File: src/rtl/qa_sim_afu_reset_seq.sv
// Reset/health sequencer: staggered per-channel soft-reset release, error latching,
// re-reset requests and per-channel heartbeat watchdogs. All outputs are registered.
module qa_sim_afu_reset_seq #(
  parameter int N_CHAN            = 2,
  parameter int RESET_HOLD_CYCLES = 16,
  parameter int STAGGER_CYCLES    = 4,
  parameter int WATCHDOG_CYCLES   = 1024
) (
  input  logic              CLK,
  input  logic              RST_N,
  input  logic              soft_reset_req,
  input  logic              error_in,
  input  logic [1:0]        pwr_state_in,
  input  logic [N_CHAN-1:0] chan_heartbeat,
  output logic [N_CHAN-1:0] chan_soft_reset,
  output logic              all_ready,
  output logic              error_sticky,
  output logic [N_CHAN-1:0] watchdog_expired,
  output logic [15:0]       reset_count,
  output logic [1:0]        seq_state
);

  typedef enum logic [1:0] {
    ST_HOLD    = 2'd0,
    ST_RELEASE = 2'd1,
    ST_RUN     = 2'd2,
    ST_ERROR   = 2'd3
  } seqState_t;

  localparam int LAST_EDGE = RESET_HOLD_CYCLES + (N_CHAN - 1) * STAGGER_CYCLES;
  localparam int SEQ_W     = $clog2(LAST_EDGE + 1);
  localparam int WD_W      = $clog2(WATCHDOG_CYCLES) + 1;
  localparam logic [WD_W-1:0]  WD_LIMIT  = WD_W'(WATCHDOG_CYCLES);
  localparam logic [SEQ_W-1:0] HOLD_EDGE = SEQ_W'(RESET_HOLD_CYCLES);
  localparam logic [SEQ_W-1:0] RUN_EDGE  = SEQ_W'(LAST_EDGE);

  seqState_t         state, stateNext;
  logic [SEQ_W-1:0]  seqCnt, seqCntNext, edgeNum;
  logic [N_CHAN-1:0] chanRstNext, wdFlagNext;
  logic [WD_W-1:0]   wdCnt     [N_CHAN];
  logic [WD_W-1:0]   wdCntNext [N_CHAN];
  logic              errSet, errClr, bumpCount, clearWd, runWd;

  always_comb begin
    stateNext   = state;
    seqCntNext  = seqCnt;
    chanRstNext = chan_soft_reset;
    errSet      = 1'b0;
    errClr      = 1'b0;
    bumpCount   = 1'b0;
    clearWd     = 1'b0;
    runWd       = 1'b0;
    // seqCnt holds the number of edges already spent since HOLD was entered
    edgeNum     = seqCnt + SEQ_W'(1);
    case (state)
      ST_HOLD, ST_RELEASE: begin
        if (error_in) begin
          stateNext   = ST_ERROR;
          seqCntNext  = '0;
          chanRstNext = '1;
          errSet      = 1'b1;
        end else if (state == ST_RELEASE && soft_reset_req) begin
          stateNext   = ST_HOLD;
          seqCntNext  = '0;
          chanRstNext = '1;
          clearWd     = 1'b1;
          bumpCount   = 1'b1;
        end else begin
          seqCntNext = edgeNum;
          for (int i = 0; i < N_CHAN; i++) begin
            if (edgeNum == SEQ_W'(RESET_HOLD_CYCLES + i * STAGGER_CYCLES)) chanRstNext[i] = 1'b0;
          end
          // Last-channel check first so a single channel goes HOLD -> RUN directly
          if (edgeNum == RUN_EDGE) begin
            stateNext  = ST_RUN;
            seqCntNext = '0;
          end else if (edgeNum == HOLD_EDGE) begin
            stateNext = ST_RELEASE;
          end
        end
      end
      ST_RUN: begin
        if (error_in) begin
          stateNext   = ST_ERROR;
          chanRstNext = '1;
          errSet      = 1'b1;
        end else if (soft_reset_req) begin
          stateNext   = ST_HOLD;
          seqCntNext  = '0;
          chanRstNext = '1;
          clearWd     = 1'b1;
          bumpCount   = 1'b1;
        end else begin
          runWd = 1'b1;
        end
      end
      default: begin
        // ERROR: an error_in seen together with the request is re-sampled from HOLD
        if (soft_reset_req) begin
          stateNext  = ST_HOLD;
          seqCntNext = '0;
          errClr     = 1'b1;
          clearWd    = 1'b1;
          bumpCount  = 1'b1;
        end
      end
    endcase

    for (int i = 0; i < N_CHAN; i++) begin
      wdCntNext[i]  = wdCnt[i];
      wdFlagNext[i] = watchdog_expired[i];
      if (clearWd) begin
        wdCntNext[i]  = '0;
        wdFlagNext[i] = 1'b0;
      end else if (runWd) begin
        if (chan_heartbeat[i]) begin
          wdCntNext[i] = '0;
        end else if (pwr_state_in == 2'd0 && wdCnt[i] != WD_LIMIT) begin
          wdCntNext[i] = wdCnt[i] + WD_W'(1);
        end
        if (wdCntNext[i] == WD_LIMIT) wdFlagNext[i] = 1'b1;
      end
    end
  end

  always_ff @(posedge CLK) begin
    if (!RST_N) begin
      state            <= ST_HOLD;
      seqCnt           <= '0;
      chan_soft_reset  <= '1;
      all_ready        <= 1'b0;
      error_sticky     <= 1'b0;
      watchdog_expired <= '0;
      reset_count      <= '0;
      for (int i = 0; i < N_CHAN; i++) wdCnt[i] <= '0;
    end else begin
      state            <= stateNext;
      seqCnt           <= seqCntNext;
      chan_soft_reset  <= chanRstNext;
      all_ready        <= (stateNext == ST_RUN);
      watchdog_expired <= wdFlagNext;
      for (int i = 0; i < N_CHAN; i++) wdCnt[i] <= wdCntNext[i];
      if (errSet)      error_sticky <= 1'b1;
      else if (errClr) error_sticky <= 1'b0;
      if (bumpCount && reset_count != 16'hFFFF) reset_count <= reset_count + 16'd1;
    end
  end

  assign seq_state = state;

endmodule

File: config.mk
export PLATFORM = asap7
export DESIGN_NAME = qa_sim_afu_reset_seq
export DESIGN_NICKNAME = d
export VERILOG_FILES = /design/src/rtl/qa_sim_afu_reset_seq.sv
export SDC_FILE = /design/constraint.sdc
export NUM_CORES = 1
export LEC_CHECK = 0
export CAP_MARGIN = 5
export CORE_MARGIN = 3
export CORE_UTILIZATION = 55
export CORNER = BC
export CTS_CLUSTER_DIAMETER = 8
export DETAILED_ROUTE_END_ITERATION = 7
export DONT_BUFFER_PORTS = 1
export GPL_TIMING_DRIVEN = 0
export HOLD_SLACK_MARGIN = 10.0
export PLACE_DENSITY = 0.76
export RECOVER_POWER = 100
export SLEW_MARGIN = 0
export SYNTH_ARGS = -nofsm -noshare
export SYNTH_HDL_FRONTEND = slang
export SYNTH_SLANG_ARGS = --single-unit
File: constraint.sdc
# times in ps, capacitances in fF
create_clock -name CLK -period 200 [get_ports CLK]
set_input_delay 50 -clock CLK [delete_from_list [all_inputs] [get_ports CLK]]
set_output_delay 50 -clock CLK [all_outputs]
set_load 2 [all_outputs]
### After elaboration in Yosys (flattened, before gate mapping)

Memories as Yosys holds them, arrays and structs flattened.
Cells that the tools add are included.

| cells by class | value |
|---|---|
| $lt $le $gt $ge | 0 |
| bitwise gates (word level) | 3 |
| div/mod/pow operators | 0 |
| $mul | 0 |
| $add $sub $neg | 4 |
| reductions and logical operators | 15 |
| shifts and indexed selects | 0 |
| muxes and demuxes | 49 |
| equality and inequality tests | 14 |

Operators with widths:

| operator | count |
|---|---|
| two-way mux 11 bit | 14 |
| two-way mux 5 bit | 5 |
| adder 11 x 1 -> 11 bit, second input constant | 2 |
| == test 11 bit, second input constant | 2 |
| != test 11 bit, second input constant | 2 |
| two-way mux 2 bit | 10 |
| adder 16 x 1 -> 16 bit, second input constant | 1 |
| two-way mux 1 bit | 16 |
| != test 16 bit, second input constant | 1 |
| == test 5 bit, second input constant | 2 |
| case mux 5 bit (2 select lines) | 1 |
| != test 4 bit, second input constant | 2 |
| case mux 2 bit (2 select lines) | 2 |
| AND reduction 3 bit | 2 |
| adder 5 x 1 -> 5 bit, second input constant | 1 |
| == test 2 bit, second input constant | 2 |
| logical AND 1 bit | 4 |
| logical NOT 2 bit | 2 |
| AND reduction 2 bit | 2 |
| nonzero test 2 bit | 2 |
| OR reduction 2 bit | 2 |
| != test 3 bit, second input constant | 1 |
| OR reduction 3 bit | 1 |
| == test 2 x 1 -> 1 bit, second input constant | 1 |
| other kinds (4) | 5 |

| word-level totals | value |
|---|---|
| bits of input ports | 8 |
| logic and storage cells | 95 |
| bits in read-only memories | 0 |
| latch bits | 0 |
| flip-flop bits (word level) | 29 |
| memories | 1 |
| output and inout port bits | 24 |
| bits in writable memories | 22 |

Memories:

| memory | depth | width | rd ports | clocked after memory_dff | write ports | RTL line | RTL |
|---|---|---|---|---|---|---|---|
| wdCnt | 2 | 11 | 2 | 0 | 2 | 40 | `logic [WD_W-1:0] wdCnt [N_CHAN];` |

### Depth between registers and ports, before layout

Gate-level depths: netlist (run 1).

| depth | value |
|---|---|
| word-level depth | 9 |
| mapped depth | 7 |
| depth with buffers taken out | 5 |

### Worst setup path before layout (run 1)

No wires, ideal clock.

| timing | value |
|---|---|
| kind | input port to flip-flop |
| start | in error_in |
| end | reg reset_count[13] |
| library setup time | 15.2 ps |
| data required time | 184.8 ps |
| setup slack | -5.8 ps |
| path buffers | 1 |
| cell stages on the path | 6 |
| arrival | 190.6 ps |
| cells stage by stage | BUFx2 -> MAJx2 -> OR2x2 -> OR5x1 -> OAI21x1 -> AND3x2 |

| between the ends | value |
|---|---|
| word-level cells in the longest chain between the ends | 3 |
| elaborated cells on any way between the ends | 4 |
| classes of those cells | 3 x mux; 1 x reduce/logical |

Ends and longest elaborated chain:

| element | RTL line | RTL |
|---|---|---|
| from (decl) | 12 | `input logic error_in,` |
| two-way mux 1 bit, on equally long branches | 83, 57 |  |
| case mux 1 bit (2 select lines) (*) | 55 | `case (state)` |
| logical AND 1 bit (*) | 145 | `if (bumpCount && reset_count != 16'hFFFF) reset_count <= reset_count + 16'd1;` |
| to (signal assigned) | 145 |  |
| to (decl) | 19 | `output logic [15:0] reset_count,` |

Mark *: on every way between the ends. The rest lies on a longest branch, timed or not.
A chain may end at the register's enable or synchronous reset.

### Final worst setup path (run 1)

| timing | value |
|---|---|
| start | reg reset_count[3] |
| end | reg reset_count[15] |

| between the ends | value |
|---|---|
| word-level cells in the longest chain between the ends | 2 |
| elaborated cells on any way between the ends | 3 |
| classes of those cells | 1 x add/sub; 1 x eq/ne; 1 x reduce/logical |

Ends and longest elaborated chain:

| element |
|---|
| branches (longest 2 deep; another with adder 16 x 1 -> 16 bit) |

Several ways; the timed one is not identified.

==> results of run 1 <==
## placed cells by master, fill, tap and decap left out, types with 12 or more instances in the layout
master	synthesis	routed
OA211x2	14	14
NAND2x1	13	13
BUFx3	4	25
OAI21x1	12	12
AND3x1	24	24
OR3x1	20	19
DFFHQNx1	51	50
OA21x2	34	34
AO21x1	20	20
NOR2x1	28	27
INVx1	45	44
BUFx2	16	18
## routing by layer
metal | vias to the layer above | part of all wire (%) | wire length [um] | track usage [%]
M1 | 1341 | - | - | -
M2 | 1730 | 39 | 340 | 9.587
M3 | 157 | 50 | 438 | 9.563
M4 | 27 | 8.4 | 73 | 1.604
M5 | 0 | 2.4 | 21 | 0.8757
M6 | 0 | 0 | 0 | 0
M7 | - | 0 | 0 | 0
## registers in the layout (all words and copies together) (netlist names)
name and count:
all_ready 1, seq_state 2, reset_count 16, error_sticky 1, seqCnt 5, watchdog_expired 2, chan_soft_reset 2, wdCnt 22
## critical path, stage by stage (launching register included)
cell and delay [ps]:
DFFHQNx1 47, OR4x1 34, OR4x2 41, BUFx3 18, OR3x1 27, OA21x2 22
NOR2x1 7
## kinds of logic (layout without fill, tap and decap cells)
| logic type | Yosys count | in the layout | share of synthesized area [%] |
|---|---|---|---|
| AO/OA/AOI/OAI | 100 | 100 | 24.84 |
| XOR/XNOR | 6 | 6 | 2.211 |
| flip-flops | 51 | 51 | 33.16 |
| AND/OR/NAND/NOR | 145 | 145 | 30.92 |
| buffers and inverters | 67 | 93 | 8.290 |
| adder cells (fa/ha/maj) | 2 | 2 | 0.5852 |
## layout make-up
type	instances	share of cell area, %
plain buffers	22	3.642
clock inverters	2	0.3553
inverters	45	4.027
clock buffers	6	1.214
well taps	64	3.790
multi-input cells	253	53.54
flip-flops and latches	51	30.23
repair buffers	18	3.198
## metrics by stage
step	hold WS (ps)	instance area [sq um]
2_1_floorplan	34.09	44.85
3_3_place_gp	34.71	46.71
3_5_place_dp	35.74	46.71
4_1_cts	10.47	48.26
5_1_grt	10.15	49.24
6_report	12.96	49.24
## worst paths after layout
check,endpoint,slack [ps],cells after the start
max,reset_count[15],-6,6
min,watchdog_expired[0],13,2
max reg2reg,reset_count[15],-6,6
min reg2reg,chan_soft_reset[0],38,1
## report_power, final
part / total [W] / switching [W] / internal [W]
Combinational: 0.0000847 / 0.0000493 / 0.0000353
Clock: 0.000214 / 0.000137 / 0.0000767
Sequential: 0.000396 / 0.00000497 / 0.000391
Total: 0.000694 / 0.000191 / 0.000503
## timing repair
action / in CTS / in global routing
setup buffers: 8 / 10
pin swaps: 3 / 9
endpoints found under the setup margin: 10 / 19
resized for setup: 2 / 8
==> metrics, run 1 <==
GP Congestion=0.5566; DRC viols=0; FF+latch count, synth=51; CP Class=reg2reg; height of the die=15.03 um; Synth area leader=DFFHQNx1; Boundary Pins=32; Final WS setup=-6.449 ps; remaining antenna violation count=0; clk_skew=6.310 ps; PortBufs=0; Slew headroom=84.42%; clock-pin slew on the worst setup and hold paths=41 ps; TNS Setup=-21.11 ps; wirelength, routed=873 um; CTS tree=done; pwr dens=14100 mW/mm^2; multi-input logic area=26.36 sq um; Mapped Nets=379; failing checks=setup timing; Vias=3255; Hold Vio Cnt, Final=0; fin. max-slew vios=0; Post-DP HPWL=638.1 um; Horiz. Die Dim=15.03 um; Power Total=0.0006943 W; initial DRC count=65; drt pass-1 iters=4; CTS Buffer Depth=2; Ys Warns=1; Critical Path Start=reset_count[3]; Synth cell types=35; status=finished, violations left; R2R Path Start=reset_count[3]; arrival time worst endpoint=242 ps; number of global-route vias before repair=2979; area of the core=77.45 sq um; DIE AREA=225.9 sq um; Post-synth top cells=DFFHQNx1 (51), INVx1 (45), OA21x2 (34); maximum fanout along the worst path=6; Root Driver=BUFx2; dpl cells=435; measured slew at the worst slew-check pin=49.85 ps; Tot GR Track Use=4.507%; row cnt=32; Clock Latency Late Sink=45 ps; Leak Pwr=32.65 nW; sequential-to-total area share from yosys stat=33.16%; Worst setup EP type=flip-flop; area grow syn2layout=9.786%; final-stage net count=404; Storage cell area=14.89 sq um; number of antenna diodes=0; Post-Syn Instances=371; Hold Buf Count CTS=0; via/cell ratio=7.061; first-pass GRT wire length=1.388 mm; # fillers=440; Place WS=-13.64 ps; maxcap violations=0; H-tree lvl count=2; fin cells=461; top_reg_cell synth=DFFHQNx1; worst hold path class=in2reg; Routed WL per cell=1.894 um; Async S/R FF share, synth=0%; CTS sink cnt=51; CP Launch Type=flip-flop; Initial Utilization=57.91%; largest net degree at the start of global routing=17; hold path startpoint=RST_N; Worst Path Required=236 ps; CTS Buf Count=5; Layout Utilization=63.57%; Tcrit/Tclk final=103.2%; synth top area cells=DFFHQNx1 (33%), OA21x2 (7.7%), NOR2x1 (5.5%); top cell type's share of synthesized area=33.16%; Mapped Avg Cell Area=0.1209 sq um; Final min period=206.4 ps; Netlist Area Pre-Place=44.85 sq um; Congestion Overflow GR=0; RSZ-0062 raised after global routing=true; worst vdd ir=0.003997 V; count leader, synth=DFFHQNx1; final setup fails=5; share of cells above drive strength 1=33.75%; Max Fclk=4844 MHz
No activity file was read; power rests on OpenSTA's default activity.
==> run 2: changes to the inputs <==
--- a/config.mk
+++ b/config.mk
@@ -5,6 +5,7 @@
 export SDC_FILE = /design/constraint.sdc
 export NUM_CORES = 1
 export LEC_CHECK = 0
+export ABC_AREA = 1
 export CAP_MARGIN = 5
 export CORE_MARGIN = 3
 export CORE_UTILIZATION = 55
==> run 2 against run 1 <==
Against the previous run: the run still ends with setup timing unresolved; register-to-register slack worse by 12 ps; largest cell class unchanged; sequential share of layout area is 5.7 points lower; global-route usage is 0.40 points higher; critical endpoint is now reset_count[1]; highest routed layer unchanged; synthesized area is 11% higher; cell count is 25% higher.
==> metrics, run 2 <==
Final WS setup=-18.20 ps (was -6.449 ps); count leader, synth=INVx1 (was DFFHQNx1); Clock Latency Late Sink=46 ps (was 45 ps); Tot GR Track Use=4.911% (was 4.507%); Place WS=-28.96 ps (was -13.64 ps); via/cell ratio=6.575 (was 7.061); Largest register FFs=22 (unchanged); row cnt=34 (was 32); R2R depth=11 (was 6); Hold Vio Cnt, Final=0 (unchanged); Async S/R FF share, synth=0% (unchanged); critical path's slowest cell=DFFHQNx1 (unchanged); largest net degree at the start of global routing=19 (was 17); GP Congestion=0.5536 (was 0.5566); largest family of logic cells by synthesized area=simple AND/OR/NAND/NOR gates (unchanged); top cell type's share of synthesized area=29.91% (was 33.16%); Congestion Overflow GR=0 (unchanged); Max Fclk=4583 MHz (was 4844 MHz); Initial Utilization=57.31% (was 57.91%); Slew headroom=83.43% (was 84.42%); initial DRC count=87 (was 65); Post-DP HPWL=704.8 um (was 638.1 um); biggest regs=wdCnt x22, reset_count x16, seqCnt x5 (unchanged); Leak Pwr=43.01 nW (was 32.65 nW); Post-Syn Instances=431 (was 371); wirelength, routed=1.089 mm (was 873 um); CTS Buf Count=5 (unchanged); Boundary Pins=32 (unchanged); maximum fanout along the worst path=5 (was 6); Ys Warns=1 (unchanged); CTS sink cnt=51 (unchanged); CTS tree=done (unchanged); measured slew at the worst slew-check pin=53.03 ps (was 49.85 ps); dpl cells=499 (was 435); share of cells above drive strength 1=39.37% (was 33.75%); CP Class=reg2reg (unchanged); CTS Buffer Depth=2 (unchanged); TNS Setup=-364.2 ps (was -21.11 ps); number of global-route vias before repair=3466 (was 2979); Critical Path, Cell by Cell=NOR2x2, AND2x4, NAND2x2, NOR2x2, AND2x4, NAND2x2, NOR2x1, AOI21x1, BUFx6f, AO21x1, AND3x2 (was OR4x1, OR4x2, BUFx3, OR3x1, OA21x2, NOR2x1); DIE AREA=240.5 sq um (was 225.9 sq um); Mapped Nets=439 (was 379); Horiz. Die Dim=15.51 um (was 15.03 um); RSZ-0062 raised after global routing=true (unchanged); DRC viols=0 (unchanged); fin. max-slew vios=0 (unchanged); maxcap violations=0 (unchanged); area share of fa/ha/maj cells after synthesis=0% (was 0.5852%); Layout Utilization=70.27% (was 63.57%); worst hold path class=in2reg (unchanged); synth top area cells=DFFHQNx1 (30%), NOR2x1 (10%), NAND2x1 (9.3%) (was DFFHQNx1 (33%), OA21x2 (7.7%), NOR2x1 (5.5%)); H-tree lvl count=2 (unchanged); Hold Crit Depth=3 (was 2); Routed WL per cell=1.891 um (was 1.894 um); slowest stage delay, CP=54 ps (was 47 ps); clk_skew=5.223 ps (was 6.310 ps); first-pass GRT wire length=1.612 mm (was 1.388 mm); Synth area leader=DFFHQNx1 (unchanged); Synth cell types=31 (was 35); worst vdd ir=0.005191 V (was 0.003997 V); pwr dens=14750 mW/mm^2 (was 14100 mW/mm^2); remaining antenna violation count=0 (unchanged); clock-pin slew on the worst setup and hold paths=41 ps (about the same); wl on M2=371 um (was 340 um); simple-gate portion of the synthesized area=31.00% (was 30.92%); final-stage net count=515 (was 404); Largest Register=wdCnt (unchanged); Netlist Area Pre-Place=49.72 sq um (was 44.85 sq um); area grow syn2layout=22.61% (was 9.786%); CP Launch Type=flip-flop (unchanged); most frequent cells in the layout=INVx1 (60), BUFx3 (56), NOR2x1 (51) (was DFFHQNx1 (50), INVx1 (44), OA21x2 (34)); Worst setup EP type=flip-flop (unchanged); drt pass-1 iters=4 (unchanged); failing checks=setup timing (unchanged); number of antenna diodes=0 (unchanged); fraction of the mapped netlist area in compound gates=27.24% (was 24.84%); top_reg_cell synth=DFFHQNx1 (unchanged); Final min period=218.2 ps (was 206.4 ps); xor-xnor portion of the synthesized cell area=1.935% (was 2.211%); Post-synth top cells=INVx1 (64), NOR2x1 (57), NAND2x1 (53) (was DFFHQNx1 (51), INVx1 (45), OA21x2 (34)); height of the die=15.51 um (was 15.03 um); Worst Path Required=239 ps (was 236 ps); sequential-to-total area share from yosys stat=29.91% (was 33.16%); status=finished, violations left (unchanged); DR WL M4=131 um (was 73 um); PortBufs=0 (unchanged); Vias=3787 (was 3255); final setup fails=37 (was 5); Root Driver=BUFx2 (unchanged); fin cells=576 (was 461); commonest non-fill, non-tap cell in the layout=INVx1 (was DFFHQNx1); FF+latch count, synth=51 (unchanged); area of the core=86.75 sq um (was 77.45 sq um); WL M3=564 um (was 438 um); Tcrit/Tclk final=109.1% (was 103.2%); arrival time worst endpoint=258 ps (was 242 ps); Mapped Avg Cell Area=0.1154 sq um (was 0.1209 sq um)
## run 2: cell count changes after synthesis, sizes merged, moves of 8 or more
cell / previous run / this run
AND4: 11 / 1
OA21: 34 / 23
AOI21: 11 / 27
NOR2: 28 / 62
INV: 45 / 73
OR2: 8 / 0
AO21: 20 / 33
NAND2: 13 / 58
OR3: 21 / 2
OAI21: 12 / 22
AND3: 25 / 13
OR4: 14 / 1
## run 2: final timing paths
check / start / end / slack (ps)
max reg2reg: reset_count[0] / reset_count[1] / -18
max: reset_count[0] / reset_count[1] / -18
min: error_in / seq_state[1] / 24
min reg2reg: watchdog_expired[1] / watchdog_expired[1] / 38
## run 2: critical path: cells and delay by family, from the launching register on
kind / cells / cell delay (ps)
AO/OA/AOI/OAI: 2 / 33
AND/OR/NAND/NOR: 8 / 106
flip-flops: 1 / 54
buffers and inverters: 1 / 18
## run 2: cell type report
class	instances	area, sq um
Buffer	17	1.691
Clock buffer	6	0.8019
Clock inverter	2	0.4666
Fill cell	440	25.79
Inverter	73	3.558
Multi-Input combinational cell	290	31.00
Sequential cell	51	14.97
Tap cell	68	1.983
Timing Repair Buffer	68	6.415
Timing Repair inverter	1	0.07290
## run 2: layer usage
metal,share of wire (%),up-vias,GRT usage [%]
M7,0,-,0
M2,34,2014,9.672
M4,12,28,2.592
M5,1.9,0,0.8991
M1,-,1531,-
M6,0,0,0
M3,52,214,10.48
## run 2: power breakdown
part	total [W]	internal, W	switching (W)
combinational	0.000218	0.0000991	0.000119
sequential	0.000415	0.000404	0.0000113
clock	0.000266	0.000114	0.000152
## run 2: per-stage QoR
step | hold WS [ps] | power (W) | area (sq um)
finish | 23.57 | 0.0008992 | 60.96
floorplan | 34.10 | 0.0005737 | 49.79
global placement | 35.85 | 0.0005883 | 51.77
global route | 20.60 | 0.0009208 | 60.96
detailed placement | 35.99 | 0.0005895 | 51.77
CTS | 11.10 | 0.0008644 | 56.92
## run 2: what timing repair did
| action | CTS | global route |
|---|---|---|
| gates resized for setup | 18 | 35 |
| pin swaps | 15 | 35 |
| hold endpoints to repair | 0 | 1 |
| setup buffers | 34 | 29 |
| cloned | 2 | 3 |
| hold buffers | 0 | 1 |
| setup endpoints to repair | 34 | 38 |
## run 2: cell families (layout without fill, tap and decap cells)
logic type / count (synthesis) / in the layout
DFF: 51 / 51
and+or+nand+nor: 159 / 159
AOI/OAI and AO/OA: 125 / 125
xor gates and xnor gates: 6 / 6
buffers and inverters: 90 / 167
==> run 3: changes to the inputs <==
--- a/config.mk
+++ b/config.mk
@@ -15,8 +15,8 @@
 export DONT_BUFFER_PORTS = 1
 export GPL_TIMING_DRIVEN = 0
 export HOLD_SLACK_MARGIN = 10.0
-export PLACE_DENSITY = 0.76
-export RECOVER_POWER = 100
+export PLACE_DENSITY = 0.73
+export RECOVER_POWER = 50
 export SLEW_MARGIN = 0
 export SYNTH_ARGS = -nofsm -noshare
 export SYNTH_HDL_FRONTEND = slang
==> run 3 against run 2 <==
Against the previous run: the flow still finishes with violations (setup timing); register-to-register slack better by 3 ps; global-route usage is 0.085 points lower; worst setup slack better by 3.4 ps; via count is 3.1% lower; clock skew is 0.93 ps lower; non-clock buffer count is 4 lower; critical path type unchanged; critical endpoint is now reset_count[9]; largest power group unchanged.
==> metrics, run 3 (synthesis gave the netlist of run 2 again) <==
status=finished, violations left (unchanged); failing checks=setup timing (unchanged); GP Congestion=0.5504 (was 0.5536); RSZ-0062 raised after global routing=true (unchanged); Critical Path Start=reset_count[0] (unchanged); CP Class=reg2reg (unchanged); Clock Latency Late Sink=44 ps (was 46 ps); Boundary Pins=32 (unchanged); CTS tree=done (unchanged); initial DRC count=30 (was 87); Final min period=214.8 ps (was 218.2 ps); hold path startpoint=error_in (unchanged); area of the core=86.75 sq um (unchanged); clock-pin slew on the worst setup and hold paths=38 ps (was 41 ps); final-stage net count=511 (was 515); share of cells above drive strength 1=37.10% (was 39.37%); Post-DP HPWL=704.2 um (was 704.8 um); placed inst area=51.77 sq um (unchanged); largest net degree at the start of global routing=17 (was 19); Worst Path Required=237 ps (was 239 ps); arrival time worst endpoint=252 ps (was 258 ps); Largest Register=wdCnt (unchanged); Power Total=0.0008135 W (was 0.0008992 W); CP Launch Type=flip-flop (unchanged); Root Driver=BUFx2 (unchanged); WL M3=514 um (was 564 um); final instance area=59.36 sq um (was 60.96 sq um); drt pass-1 iters=4 (unchanged); remaining antenna violation count=0 (unchanged); Initial Utilization=57.31% (unchanged); measured slew at the worst slew-check pin=52.30 ps (was 53.03 ps); wirelength, routed=1.001 mm (was 1.089 mm); row cnt=34 (unchanged); TNS Setup=-177.7 ps (was -364.2 ps); Final WS setup=-14.83 ps (was -18.20 ps); Leak Pwr=41.66 nW (was 43.01 nW); first-pass GRT wire length=1.583 mm (was 1.612 mm); R2R Path Start=reset_count[0] (unchanged); CTS sink cnt=51 (unchanged); Worst setup EP type=flip-flop (unchanged); H-tree lvl count=2 (unchanged); Hold Buf Count CTS=0 (unchanged); pwr dens=13710 mW/mm^2 (was 14750 mW/mm^2); Vias=3669 (was 3787); maximum fanout along the worst path=5 (unchanged); clk_skew=4.295 ps (was 5.223 ps); height of the die=15.51 um (unchanged); area grow syn2layout=19.38% (was 22.61%); Hold Vio Cnt, Final=0 (unchanged); Slew headroom=83.66% (was 83.43%); DR WL M4=114 um (was 131 um); number of global-route vias before repair=3427 (was 3466); PortBufs=0 (unchanged); worst hold path class=in2reg (unchanged); wl on M2=354 um (was 371 um); via/cell ratio=6.414 (was 6.575); Horiz. Die Dim=15.51 um (unchanged); Tot GR Track Use=4.827% (was 4.911%); DRC viols=0 (unchanged); biggest regs=wdCnt x22, reset_count x16, seqCnt x5 (unchanged); maxcap violations=0 (unchanged); Tcrit/Tclk final=107.4% (was 109.1%); Routed WL per cell=1.750 um (was 1.891 um); most frequent cells in the layout=INVx1 (60), BUFx3 (60), NOR2x1 (53) (was INVx1 (60), BUFx3 (56), NOR2x1 (51)); CTS Buf Count=5 (unchanged); worst vdd ir=0.005472 V (was 0.005191 V); # fillers=461 (was 440); Largest register FFs=22 (unchanged); DIE AREA=240.5 sq um (unchanged); Congestion Overflow GR=0 (unchanged); number of antenna diodes=0 (unchanged); Max Fclk=4655 MHz (was 4583 MHz); CTS Buffer Depth=2 (unchanged); fin. max-slew vios=0 (unchanged); final setup fails=27 (was 37)
## run 3: cell count changes in the layout (fill, tap and decap cells not counted), moves of 2 or more
cell / previous run / this run
BUFx2: 19 / 15
NAND2x2: 15 / 9
NAND2x1: 43 / 49
INVx4: 4 / 2
BUFx3: 56 / 60
NOR2x1: 51 / 53
BUFx6f: 15 / 11
NOR2x2: 11 / 9
INVx3: 2 / 4
## run 3: critical path, cell delays in order, from the launching register on
cell and delay [ps]:
DFFHQNx1 50, NOR2x2 13, AND2x4 16, NAND2x2 10, NOR2x2 9, AND2x4 18
NAND2x2 8, NOR2x1 10, AOI21x1 20, BUFx6f 18, AO21x1 13, AND3x2 20
## run 3: worst paths after layout
kind	to	slack, ps	cells past startpoint
worst max-delay path	reset_count[9]	-15	11
worst min-delay path	seq_state[1]	14	2
worst min register to register	chan_soft_reset[0]	37	1
worst max register to register	reset_count[9]	-15	11
## run 3: report_power, final
group / internal, W / leakage (nW) / switching (W)
Clock: 0.0000549 / 0.451 / 0.000138
Combinational: 0.0000926 / 32.6 / 0.000113
Sequential: 0.000403 / 8.59 / 0.0000109
## run 3: area by class of cell
cell class | instances | area [sq um] | area share [%]
multi-input cells | 290 | 30.53 | 51.44
flip-flops and latches | 51 | 14.96 | 25.20
repair buffers | 64 | 5.934 | 9.998
inverters | 73 | 3.558 | 5.994
well taps | 68 | 1.983 | 3.341
plain buffers | 17 | 1.648 | 2.776
clock buffers | 6 | 0.4811 | 0.8106
clock inverters | 2 | 0.1895 | 0.3193
repair inverters | 1 | 0.07290 | 0.1228
## run 3: timing repair
item / in CTS / in global routing
gates resized for setup: 21 / 15
pin swaps: 14 / 17
cloned: 1 / 3
setup endpoints to repair: 34 / 36
setup buffers: 39 / 22
## run 3: per-layer routing
layer | vias to the layer above | GRT usage, % | share of wire (%)
M7 | - | 0 | 0
M6 | 0 | 0 | 0
M5 | 0 | 0.9972 | 1.8
M4 | 24 | 2.495 | 11
M3 | 169 | 10.04 | 51
M2 | 1953 | 9.746 | 35
M1 | 1523 | - | -
## run 3: metrics by stage
stage,hold slack (ps),instances,setup WS [ps],util (%)
3_3_place_gp,35.33,499,-28.23,59.68
6_report,14.31,572,-14.83,68.42
5_1_grt,11.17,572,-19.91,68.42
4_1_cts,13.26,547,-12.18,65.46
3_5_place_dp,35.52,499,-29.54,59.68
2_1_floorplan,34.10,431,-19.20,-
